### config.mk
export PLATFORM = asap7
export DESIGN_NAME = mac_channel_scheduler_flat
export DESIGN_NICKNAME = d
export VERILOG_FILES = /design/src/rtl/mac_channel_scheduler_if.sv /design/src/rtl/mac_channel_scheduler.sv /design/src/flat_wrapper.sv
export SDC_FILE = /design/constraint.sdc
export NUM_CORES = 1
export LEC_CHECK = 0
export BUFFER_PORTS_ARGS = -buffer_cell BUFx2_ASAP7_75t_R
export CORE_MARGIN = 0.75
export CORE_UTILIZATION = 30
export CORNER = WC
export CTS_CLUSTER_SIZE = 14
export DETAILED_ROUTE_END_ITERATION = 10
export MAX_ROUTING_LAYER = M5
export PLACE_DENSITY = 0.49
export SYNTH_ARGS = -nofsm -noshare
export SYNTH_HDL_FRONTEND = slang
export SYNTH_SLANG_ARGS = --single-unit
### constraint.sdc
# times in ps, capacitances in fF
create_clock -name clk_i -period 520 [get_ports clk_i]
set_clock_uncertainty 10 [all_clocks]
set_input_delay 52 -clock clk_i [delete_from_list [all_inputs] [get_ports clk_i]]
set_output_delay 52 -clock clk_i [all_outputs]
set_load 5 [all_outputs]
### src/rtl/mac_channel_scheduler_if.sv
// Valid/ready stream bundle used for the window input and result output.
// master drives data/valid and samples ready; slave does the reverse.
interface mac_channel_scheduler_if #(
  parameter int W = 8
);
  logic [W-1:0] data;
  logic         valid;
  logic         ready;

  modport master (output data, output valid, input ready);
  modport slave  (input data, input valid, output ready);
endinterface

### src/rtl/mac_channel_scheduler.sv
// Shares one MAC pixel engine across NUM_CH channels; owns the kernel bank.
// Ports: win (window stream in), out (result word stream out), wr_* (kernel
// bank writes, wr_drop_o pulses on a refused write), mac_* (MAC engine side),
// busy_o (not idle).
module mac_channel_scheduler #(
  parameter int DATA_RES    = 8,
  parameter int WEIGHT_RES  = 8,
  parameter int KERNEL_SIZE = 9,
  parameter int NUM_CH      = 4
) (
  input  logic clk_i,
  input  logic resetn_i,

  mac_channel_scheduler_if.slave win,

  input  logic                                  wr_en_i,
  input  logic [$clog2(NUM_CH)-1:0]             wr_ch_i,
  input  logic [WEIGHT_RES*(KERNEL_SIZE+1)-1:0] wr_kernel_i,
  output logic                                  wr_drop_o,

  output logic [WEIGHT_RES*(KERNEL_SIZE+1)-1:0] mac_kernel_o,
  output logic [DATA_RES*KERNEL_SIZE-1:0]       mac_grid_o,
  output logic                                  mac_valid_o,
  input  logic [DATA_RES-1:0]                   mac_pixel_i,
  input  logic                                  mac_pixel_valid_i,

  mac_channel_scheduler_if.master out,

  output logic busy_o
);

  localparam int KW = WEIGHT_RES*(KERNEL_SIZE+1);
  localparam int CW = $clog2(NUM_CH);
  localparam int NW = $clog2(NUM_CH+1);

  typedef enum logic [1:0] {
    IDLE,
    ISSUE,
    DRAIN,
    HOLD
  } state_t;

  state_t          state;
  logic [KW-1:0]   bank [NUM_CH];
  logic [CW-1:0]   iss_cnt;
  logic [NW-1:0]   res_cnt;

  logic            wr_ok;
  logic            accept;
  logic            res_take;
  logic            res_full;
  logic [KW-1:0]   k0_fwd;

  assign wr_ok = wr_en_i && (state == IDLE)
              && (int'(wr_ch_i) < NUM_CH);

  assign accept = win.valid && win.ready;

  assign res_take = mac_pixel_valid_i
                 && (state == ISSUE || state == DRAIN)
                 && (res_cnt < NW'(NUM_CH));

  assign res_full = (res_cnt == NW'(NUM_CH))
                 || (res_take && res_cnt == NW'(NUM_CH-1));

  // A write in the accept cycle must already reach channel 0's issue.
  assign k0_fwd = (wr_ok && wr_ch_i == '0) ? wr_kernel_i : bank[0];

  always_ff @(posedge clk_i or negedge resetn_i) begin
    if (!resetn_i) begin
      for (int c = 0; c < NUM_CH; c++) bank[c] <= '0;
      wr_drop_o <= 1'b0;
    end else begin
      wr_drop_o <= wr_en_i && !wr_ok;
      if (wr_ok) bank[wr_ch_i] <= wr_kernel_i;
    end
  end

  always_ff @(posedge clk_i or negedge resetn_i) begin
    if (!resetn_i) begin
      state        <= IDLE;
      win.ready    <= 1'b0;
      busy_o       <= 1'b0;
      mac_valid_o  <= 1'b0;
      mac_kernel_o <= '0;
      mac_grid_o   <= '0;
      out.valid    <= 1'b0;
      out.data     <= '0;
      iss_cnt      <= '0;
      res_cnt      <= '0;
    end else begin
      if (res_take) begin
        out.data[res_cnt*DATA_RES +: DATA_RES] <= mac_pixel_i;
        res_cnt <= res_cnt + 1'b1;
      end
      unique case (state)
        IDLE: begin
          win.ready <= 1'b1;
          if (accept) begin
            state        <= ISSUE;
            win.ready    <= 1'b0;
            busy_o       <= 1'b1;
            mac_grid_o   <= win.data;
            mac_kernel_o <= k0_fwd;
            iss_cnt      <= '0;
            res_cnt      <= '0;
          end
        end
        // Kernel k is presented one cycle before its grid beat.
        ISSUE: begin
          mac_valid_o <= 1'b1;
          iss_cnt     <= iss_cnt + 1'b1;
          if (iss_cnt == CW'(NUM_CH-1)) state <= DRAIN;
          else mac_kernel_o <= bank[iss_cnt + 1'b1];
        end
        DRAIN: begin
          mac_valid_o <= 1'b0;
          if (res_full) begin
            state     <= HOLD;
            out.valid <= 1'b1;
          end
        end
        HOLD: begin
          if (out.ready) begin
            state     <= IDLE;
            out.valid <= 1'b0;
            busy_o    <= 1'b0;
            win.ready <= 1'b1;
          end
        end
        default: state <= IDLE;
      endcase
    end
  end

endmodule

### src/flat_wrapper.sv
// flat-port wrapper written by rule: the top's interface ports become plain ports
module mac_channel_scheduler_flat 
#(
  parameter int DATA_RES    = 8,
  parameter int WEIGHT_RES  = 8,
  parameter int KERNEL_SIZE = 9,
  parameter int NUM_CH      = 4
)
  (clk_i, resetn_i, wr_en_i, wr_ch_i, wr_kernel_i, wr_drop_o, mac_kernel_o, mac_grid_o, mac_valid_o, mac_pixel_i, mac_pixel_valid_i, busy_o, win_data, win_valid, win_ready, out_data, out_valid, out_ready);
  mac_channel_scheduler_if #(.W(((8)*(9)))) win_i ();
  mac_channel_scheduler_if #(.W(((8)*(4)))) out_i ();
  input  logic clk_i;
  input  logic resetn_i;
  input  logic wr_en_i;
  input  logic [$clog2(NUM_CH)-1:0] wr_ch_i;
  input  logic [WEIGHT_RES*(KERNEL_SIZE+1)-1:0] wr_kernel_i;
  output logic wr_drop_o;
  output logic [WEIGHT_RES*(KERNEL_SIZE+1)-1:0] mac_kernel_o;
  output logic [DATA_RES*KERNEL_SIZE-1:0] mac_grid_o;
  output logic mac_valid_o;
  input  logic [DATA_RES-1:0] mac_pixel_i;
  input  logic mac_pixel_valid_i;
  output logic busy_o;
  input wire logic [$bits(win_i.data)-1:0] win_data;
  input wire logic [$bits(win_i.valid)-1:0] win_valid;
  output wire logic [$bits(win_i.ready)-1:0] win_ready;
  output wire logic [$bits(out_i.data)-1:0] out_data;
  output wire logic [$bits(out_i.valid)-1:0] out_valid;
  input wire logic [$bits(out_i.ready)-1:0] out_ready;
  assign win_i.data = win_data;
  assign win_i.valid = win_valid;
  assign win_ready = win_i.ready;
  assign out_data = out_i.data;
  assign out_valid = out_i.valid;
  assign out_i.ready = out_ready;
  mac_channel_scheduler #(.DATA_RES(DATA_RES), .WEIGHT_RES(WEIGHT_RES), .KERNEL_SIZE(KERNEL_SIZE), .NUM_CH(NUM_CH)) u_core (.clk_i(clk_i), .resetn_i(resetn_i), .win(win_i), .wr_en_i(wr_en_i), .wr_ch_i(wr_ch_i), .wr_kernel_i(wr_kernel_i), .wr_drop_o(wr_drop_o), .mac_kernel_o(mac_kernel_o), .mac_grid_o(mac_grid_o), .mac_valid_o(mac_valid_o), .mac_pixel_i(mac_pixel_i), .mac_pixel_valid_i(mac_pixel_valid_i), .out(out_i), .busy_o(busy_o));
endmodule
==> impl_metrics.csv, run 1 <==
group,metric,value,unit
detailed_routing,drt-m2-wl,4610,um
cts,cts_tree,"done",
place,dp_cells,3723,
detailed_routing,drt-total-wl,11000,um
place,port_buffers,356,
timing,setup_viol,0,
timing,period_share,96.8,%
cts,numCtsBuffers,42,
detailed_routing,ant_nets,0,
timing,setup_ws,16.4,ps
global_routing,first_global_vias,26800,
timing,finalMaxSlewViolations,0,
place,dpl_worst_slack,27.3,ps
timing,setup_tns,0,ps
timing,fmax,1990,MHz
setup_path,rr_endpoint,"u_core.out.data[24]$_DFFE_PN0P_",
finish,final_core_util,38.0,%
worst_hold_path,hold_path_class,"in -> async",
finish,nFillCells,6412,
logic_synthesis,yosysSeqAreaShare,50.4,%
cts,root_buffer,"BUFx8",
finish,final_layout_size_suffix_gt1_share,38.4,%
timing,period_needed,504,ps
finish,final_cell_area,491,sq um
cts,clock_path_buffers,3,
setup_path,crit_fanout,27,
logic_synthesis,synthDistinctLibCells,33,
setup_path,worst_setup_path_end_kind,"flop",
cts,insertion_delay,141,ps
setup_path,crit_type,"reg -> reg",
setup_path,r2r_slack,16,ps
global_routing,grt_max_degree,96,
place,dp_hpwl,6790,um
cts,postCtsSetupBuffers,0,
finish,area_growth,26.5,%
detailed_routing,dr.pass1.iters,4,
place,dpl-instance-area,435,sq um
detailed_routing,m3_length,5210,um
floorplan,dieArea,1400,sq um
setup_path,worstPathRequired,618,ps
global_routing,grt_pass1_wl,16200,um
logic_synthesis,syn_area,388,sq um
power_and_ir_drop,power_density,11000,nW/um^2
floorplan,ios,357,
setup_path,reg2reg_depth,7,
timing,worstMarginPinSlew,218,ps
global_routing,grt_overflow,0,
floorplan,initial_core_util,30.1,%
place,place.gp.congestion,0.581,
power_and_ir_drop,p_leak,4610,nW
logic_synthesis,ys_warn_count,1,
cts,clock-sinks,516,
floorplan,rows,133,
detailed_routing,wl_m4,950,um
floorplan,die_y,37.5,um
timing,slew_headroom,31.9,%
detailed_routing,vias_per_cell,6.99,
logic_synthesis,synthCells,2690,
timing,timing.hold.ws,10.1,ps
floorplan,fp.dieW,37.5,um
finish,layout.cells.non_filler,4345,
cts,htree_levels,2,
detailed_routing,vias,30400,
finish,n_antenna_cell,0,
status,outcome,"finished clean",
floorplan,core-area,1290,sq um
timing,rsz0062_at_grt,"false",
setup_path,startpoint_type,"flop",
logic_synthesis,syn_area_per_cell,0.144,sq um
timing,hold_viol_final,0,
cts,path_clk_slew,19,ps
setup_path,cp.arrival,602,ps
finish,fin_nets,4178,
power_and_ir_drop,finalPower,5.42,mW
setup_path,r2r-start,"u_core.state[0]$_DFFE_PN0P_",
global_routing,globalRouteTotalUtil,12.0,%
power_and_ir_drop,vdd_ir_drop_max,3180,uV
detailed_routing,post_drt_wl_per_cell,2.53,um
flow_run,cap_violations,0,
detailed_routing,route.detailed.drc,0,
detailed_routing,drtIter0Drc,725,
logic_synthesis,ys_ff_latch,516,
==> per-layer routing <==
layer | track usage [%] | up-vias | part of all wire [%]
M3 | 18.3 | 1613 | 47
M6 | - | 0 | 0
M5 | 1.33 | 0 | 2.0
M4 | 2.03 | 225 | 8.6
M1 | - | 11100 | -
M7 | - | - | 0
M2 | 23.3 | 17500 | 42
==> worst max-delay path by stage <==
stage,slack [ps],from,to,cells after the start
floorplan,70,u_core.state[0]$_DFFE_PN0P_,u_core.mac_kernel_o[10]$_DFFE_PN0P_,7
CTS,8,u_core.state[0]$_DFFE_PN0P_,u_core.mac_kernel_o[1]$_DFFE_PN0P_,7
detailed placement,27,u_core.state[0]$_DFFE_PN0P_,u_core.mac_kernel_o[78]$_DFFE_PN0P_,7
global placement,29,wr_en_i,u_core.mac_kernel_o[7]$_DFFE_PN0P_,6
global route,0.7,u_core.state[0]$_DFFE_PN0P_,u_core.mac_grid_o[17]$_DFFE_PN0P_,6
finish,16,u_core.state[0]$_DFFE_PN0P_,u_core.out.data[24]$_DFFE_PN0P_,7
==> cells in the mapped netlist (all sizes together) <==
cell | instances | area (sq um)
NAND3 | 1 | 0.292
INV | 359 | 15.7
BUF | 278 | 22.9
AOI21 | 6 | 0.700
MAJ | 1 | 0.131
AO21 | 362 | 31.9
OR4 | 4 | 0.408
AND2 | 84 | 7.41
AO32 | 3 | 0.350
TIEHI | 1 | 0.0437
AND3 | 123 | 10.8
AO31 | 34 | 7.93
OR3 | 121 | 10.6
OA211 | 208 | 24.3
OR2 | 34 | 2.97
OA221 | 1 | 0.233
AO221 | 1 | 0.146
XNOR2 | 1 | 0.160
DFFASRHQN | 516 | 196
OA21 | 33 | 3.37
OAI21 | 1 | 0.117
AND4 | 79 | 8.06
NAND2 | 201 | 17.6
OA31 | 33 | 7.22
OR5 | 46 | 5.37
NOR2 | 159 | 13.9
==> sequential cells by signal, summed over array words and instances (netlist names) <==
name / count
u_core.out.valid: 1
u_core.bank: 320
u_core.mac_grid_o: 72
u_core.mac_kernel_o: 80
u_core.iss_cnt: 2
u_core.res_cnt: 3
u_core.wr_drop_o: 1
u_core.state: 2
u_core.out.data: 32
u_core.mac_valid_o: 1
u_core.busy_o: 1
u_core.win.ready: 1
==> report_power, final <==
group | leakage, nW | internal, mW | total, mW | switching [mW]
logic | 3080 | 1.35 | 2.80 | 1.45
clock network | 303 | 0.442 | 0.780 | 0.338
registers | 1220 | 1.61 | 1.84 | 0.228
total | 4610 | 3.41 | 5.42 | 2.01
==> layout by cell type, fill, tap and decap left out, types with 34 or more instances in the layout <==
| cell | count |
|---|---|
| BUFx6f | 36 |
| OA211x2 | 208 |
| NOR2x1 | 159 |
| AND4x1 | 79 |
| INVx1 | 354 |
| OR5x1 | 46 |
| BUFx2 | 959 |
| TIEHIx1 | 516 |
| AND2x2 | 83 |
| AND3x1 | 122 |
| BUFx16f | 40 |
| OR3x1 | 121 |
| NAND2x1 | 200 |
| AO31x2 | 34 |
| OR2x2 | 34 |
| DFFASRHQNx1 | 516 |
| AO21x1 | 344 |
==> cells by family after synthesis <==
group / Yosys count / share of synthesized area [%]
compound gates: 682 / 19.6
xor+xnor: 1 / 0.0413
fa+ha+maj: 1 / 0.0338
buf+inv: 637 / 9.96
flops: 516 / 50.4
other cells: 1 / 0.0113
simple gates: 852 / 19.9
==> cell type report <==
cell class	instances	area (sq um)	area share, %
well taps	333	9.71	1.98
flip-flops and latches	516	196	39.8
clock buffers	46	13.9	2.83
multi-input cells	1536	154	31.3
tie cells	516	22.6	4.59
inverters	359	15.8	3.23
repair buffers	1039	79.7	16.2
==> repair_timing <==
item / 4_1_cts / 5_1_grt
hold buffers: 576 / 0
hold endpoints to repair: 495 / 0
endpoints found under the setup margin: 0 / 51
==> worst max-delay path, cell delays in order (launching register included) <==
cell and delay (ps):
DFFASRHQNx1 92, BUFx4 73, XNOR2x2 79, OR4x1 61, BUFx3 55, NAND2x1 31, OA21x2 35, BUFx2 26
Note: power is estimated with default switching activity, not from simulation.
==> run 2, diff against run 1 <==
ABC_AREA = 1   (was not set)
CAP_MARGIN = 10   (was not set)
PLACE_DENSITY = 0.48   (was 0.49)
==> run 2 against run 1 <==
Against the previous run:
- combinational power increased by 12%
- power increased by 6.8%
- wire length increased by 1.5%
- cell count increased by 10%
- utilization increased by 0.43 points
- clock-buffer cell count unchanged
- clock power increased by 0.8%
- largest power group unchanged
- highest routed layer unchanged
==> impl_metrics.csv, run 2 <==
group,metric,value,unit
floorplan,core-area,1390,sq um
detailed_routing,drt-total-wl,11200,um
setup_path,r2r-start,"u_core.state[1]$_DFFE_PN0P_",
place,port_buffers,356,
cts,numCtsBuffers,42,
logic_synthesis,yosys-top-cells-area,"DFFASRHQNx1, OAI21x1, NAND2x1",
cts,root_buffer,"BUFx8",
timing,timing.hold.ws,10.5,ps
finish,final_common_cell,"BUFx2",
setup_path,reg2reg_depth,6,
place,dp_cells,4121,
detailed_routing,post_drt_wl_per_cell,2.33,um
floorplan,initial_core_util,30.1,%
finish,reg_top3,"u_core.bank: 320 flops, u_core.mac_kernel_o: 80 flops, u_core.mac_grid_o: 72 flops",
logic_synthesis,ys_warn_count,1,
detailed_routing,drt-m2-wl,4850,um
logic_synthesis,synth_common_cells,"INVx1, NAND2x1, DFFASRHQNx1",
detailed_routing,route.detailed.drc,0,
floorplan,rows,138,
flow_run,cap_violations,0,
global_routing,grt_max_degree,75,
floorplan,ios,357,
finish,fin_nets,4604,
worst_hold_path,hold_path_class,"in -> async",
timing,finalMaxSlewViolations,0,
cts,path_clk_slew,19,ps
timing,rsz0062_at_grt,"false",
status,outcome,"finished clean",
finish,final_cell_area,535,sq um
setup_path,crit_fanout,32,
timing,period_needed,495,ps
floorplan,fp.dieW,38.9,um
detailed_routing,drtIter0Drc,399,
detailed_routing,dr.pass1.iters,5,
finish,area_growth,27.8,%
setup_path,cp.arrival,583,ps
power_and_ir_drop,vdd_ir_drop_max,3770,uV
global_routing,globalRouteTotalUtil,11.5,%
power_and_ir_drop,p_leak,4900,nW
logic_synthesis,yosys.area.top_type,"DFFASRHQNx1",
logic_synthesis,synthArstFlopShare,100,%
cts,htree_levels,2,
global_routing,grt_pass1_wl,16900,um
cts,cts_tree,"done",
logic_synthesis,synth_top_area_share,46.7,%
finish,n_antenna_cell,0,
timing,fmax,2020,MHz
cts,insertion_delay,143,ps
setup_path,rr_endpoint,"u_core.mac_kernel_o[11]$_DFFE_PN0P_",
setup_path,r2r_slack,25,ps
place,dpl-instance-area,476,sq um
detailed_routing,wl_m4,731,um
logic_synthesis,syn_area,419,sq um
detailed_routing,ant_nets,0,
floorplan,dieArea,1510,sq um
logic_synthesis,synthDistinctLibCells,28,
power_and_ir_drop,power_density,10800,nW/um^2
logic_synthesis,syn_area_per_cell,0.140,sq um
logic_synthesis,ys_ff_latch,516,
place,dp_hpwl,7480,um
finish,final_cell_mix,"BUFx2, INVx1, NAND2x1, DFFASRHQNx1, TIEHIx1",
timing,slew_headroom,24.0,%
detailed_routing,vias,31300,
setup_path,worstPathRequired,609,ps
timing,hold_viol_final,0,
finish,largest_reg_flops,320,
timing,period_share,95.1,%
global_routing,first_global_vias,28400,
finish,largest-register,"u_core.bank",
floorplan,die_y,38.9,um
timing,setup_viol,0,
cts,clock-sinks,516,
finish,layout.cells.non_filler,4784,
logic_synthesis,yosysMostFrequentCell,"INVx1",
logic_synthesis,yosysSeqAreaShare,46.7,%
timing,setup_tns,0,ps
global_routing,grt_overflow,0,
logic_synthesis,synth_flop_cell,"DFFASRHQNx1",
detailed_routing,m3_length,5360,um
logic_synthesis,synthCells,2980,
cts,clock_path_buffers,3,
timing,worstMarginPinSlew,243,ps
setup_path,startpoint_type,"flop",
place,place.gp.congestion,0.577,
setup_path,crit_type,"reg -> reg",
finish,final_layout_size_suffix_gt1_share,31.5,%
detailed_routing,vias_per_cell,6.54,
cts,postCtsSetupBuffers,0,
setup_path,worst_setup_path_end_kind,"flop",
[run 2: cell types whose count changed after synthesis, moves of 84 or more]
cell,previous run,this run
NAND2x1,200,522
NAND3x1,0,161
AO21x1,344,109
INVx1,357,529
OAI21x1,1,402
AND2x2,83,167
OA211x2,208,0
OR3x1,121,25
NOR2x1,159,21
[run 2: how the worst max path moves through the flow]
| stage | startpoint | endpoint | slack, ps |
|---|---|---|---|
| 4_1_cts | u_core.state[1]$_DFFE_PN0P_ | u_core.bank[65]$_DFFE_PN0P_ | 3 |
| 3_3_place_gp | u_core.state[1]$_DFFE_PN0P_ | u_core.bank[151]$_DFFE_PN0P_ | 48 |
| 2_1_floorplan | u_core.state[0]$_DFFE_PN0P_ | u_core.bank[219]$_DFFE_PN0P_ | 92 |
| 5_1_grt | u_core.state[1]$_DFFE_PN0P_ | u_core.mac_kernel_o[11]$_DFFE_PN0P_ | 0.8 |
| 3_5_place_dp | u_core.state[0]$_DFFE_PN0P_ | u_core.mac_kernel_o[72]$_DFFE_PN0P_ | 48 |
| 6_report | u_core.state[1]$_DFFE_PN0P_ | u_core.mac_kernel_o[11]$_DFFE_PN0P_ | 25 |
[run 2: report_power, final]
part           total (mW)  switching (mW)  internal [mW]
Combinational        3.13            1.90           1.23
Sequential           1.88           0.260           1.62
Clock               0.786           0.343          0.442
Total                5.80            2.50           3.29
[run 2: through the flow]
step | total power [mW] | utilization, % | worst slack [ps]
3_3_place_gp | 4.93 | 34.2 | 48.5
5_1_grt | 6.06 | 38.5 | 0.835
2_1_floorplan | 4.31 | - | 92.0
6_report | 5.80 | 38.5 | 25.4
4_1_cts | 5.85 | 38.5 | 2.66
3_5_place_dp | 4.93 | 34.2 | 48.2
[run 2: cells by family after synthesis]
logic type / after synthesis / synth area share, %
AOI/OAI and AO/OA: 757 / 20.6
DFF: 516 / 46.7
and+or+nand+nor: 979 / 23.4
buffers and inverters: 726 / 9.21
xor gates and xnor gates: 1 / 0.0383
other: 1 / 0.0105
[run 2: timing repair]
action,in CTS,in global routing
hold endpoints to repair,573,0
endpoints found under the setup margin,0,45
hold buffers,617,0
[run 2: routing by layer]
layer  track usage [%]  vias to the layer above  share of wire (%)
M1                   -                    11700                  -
M2                22.4                    18100                 43
M3                17.7                     1243                 48
M4                1.70                      217                6.6
M5                1.27                        0                1.9
M6                   -                        0                  0
M7                   -                        -                  0
[run 2: cell type report]
class | instances | area [sq um]
well taps | 346 | 10.1
multi-input cells | 1737 | 184
tie cells | 516 | 22.6
clock buffers | 46 | 13.9
flip-flops and latches | 516 | 196
fillers | 7079 | 856
repair buffers | 1090 | 84.5
inverters | 533 | 23.6
[run 2: critical path, stage by stage (launching register included)]
cell and delay [ps]:
DFFASRHQNx1 121, NAND2x1 45, NOR2x1 46, NOR2x2 46, BUFx5 78, NAND2x1 39, OAI21x1 18
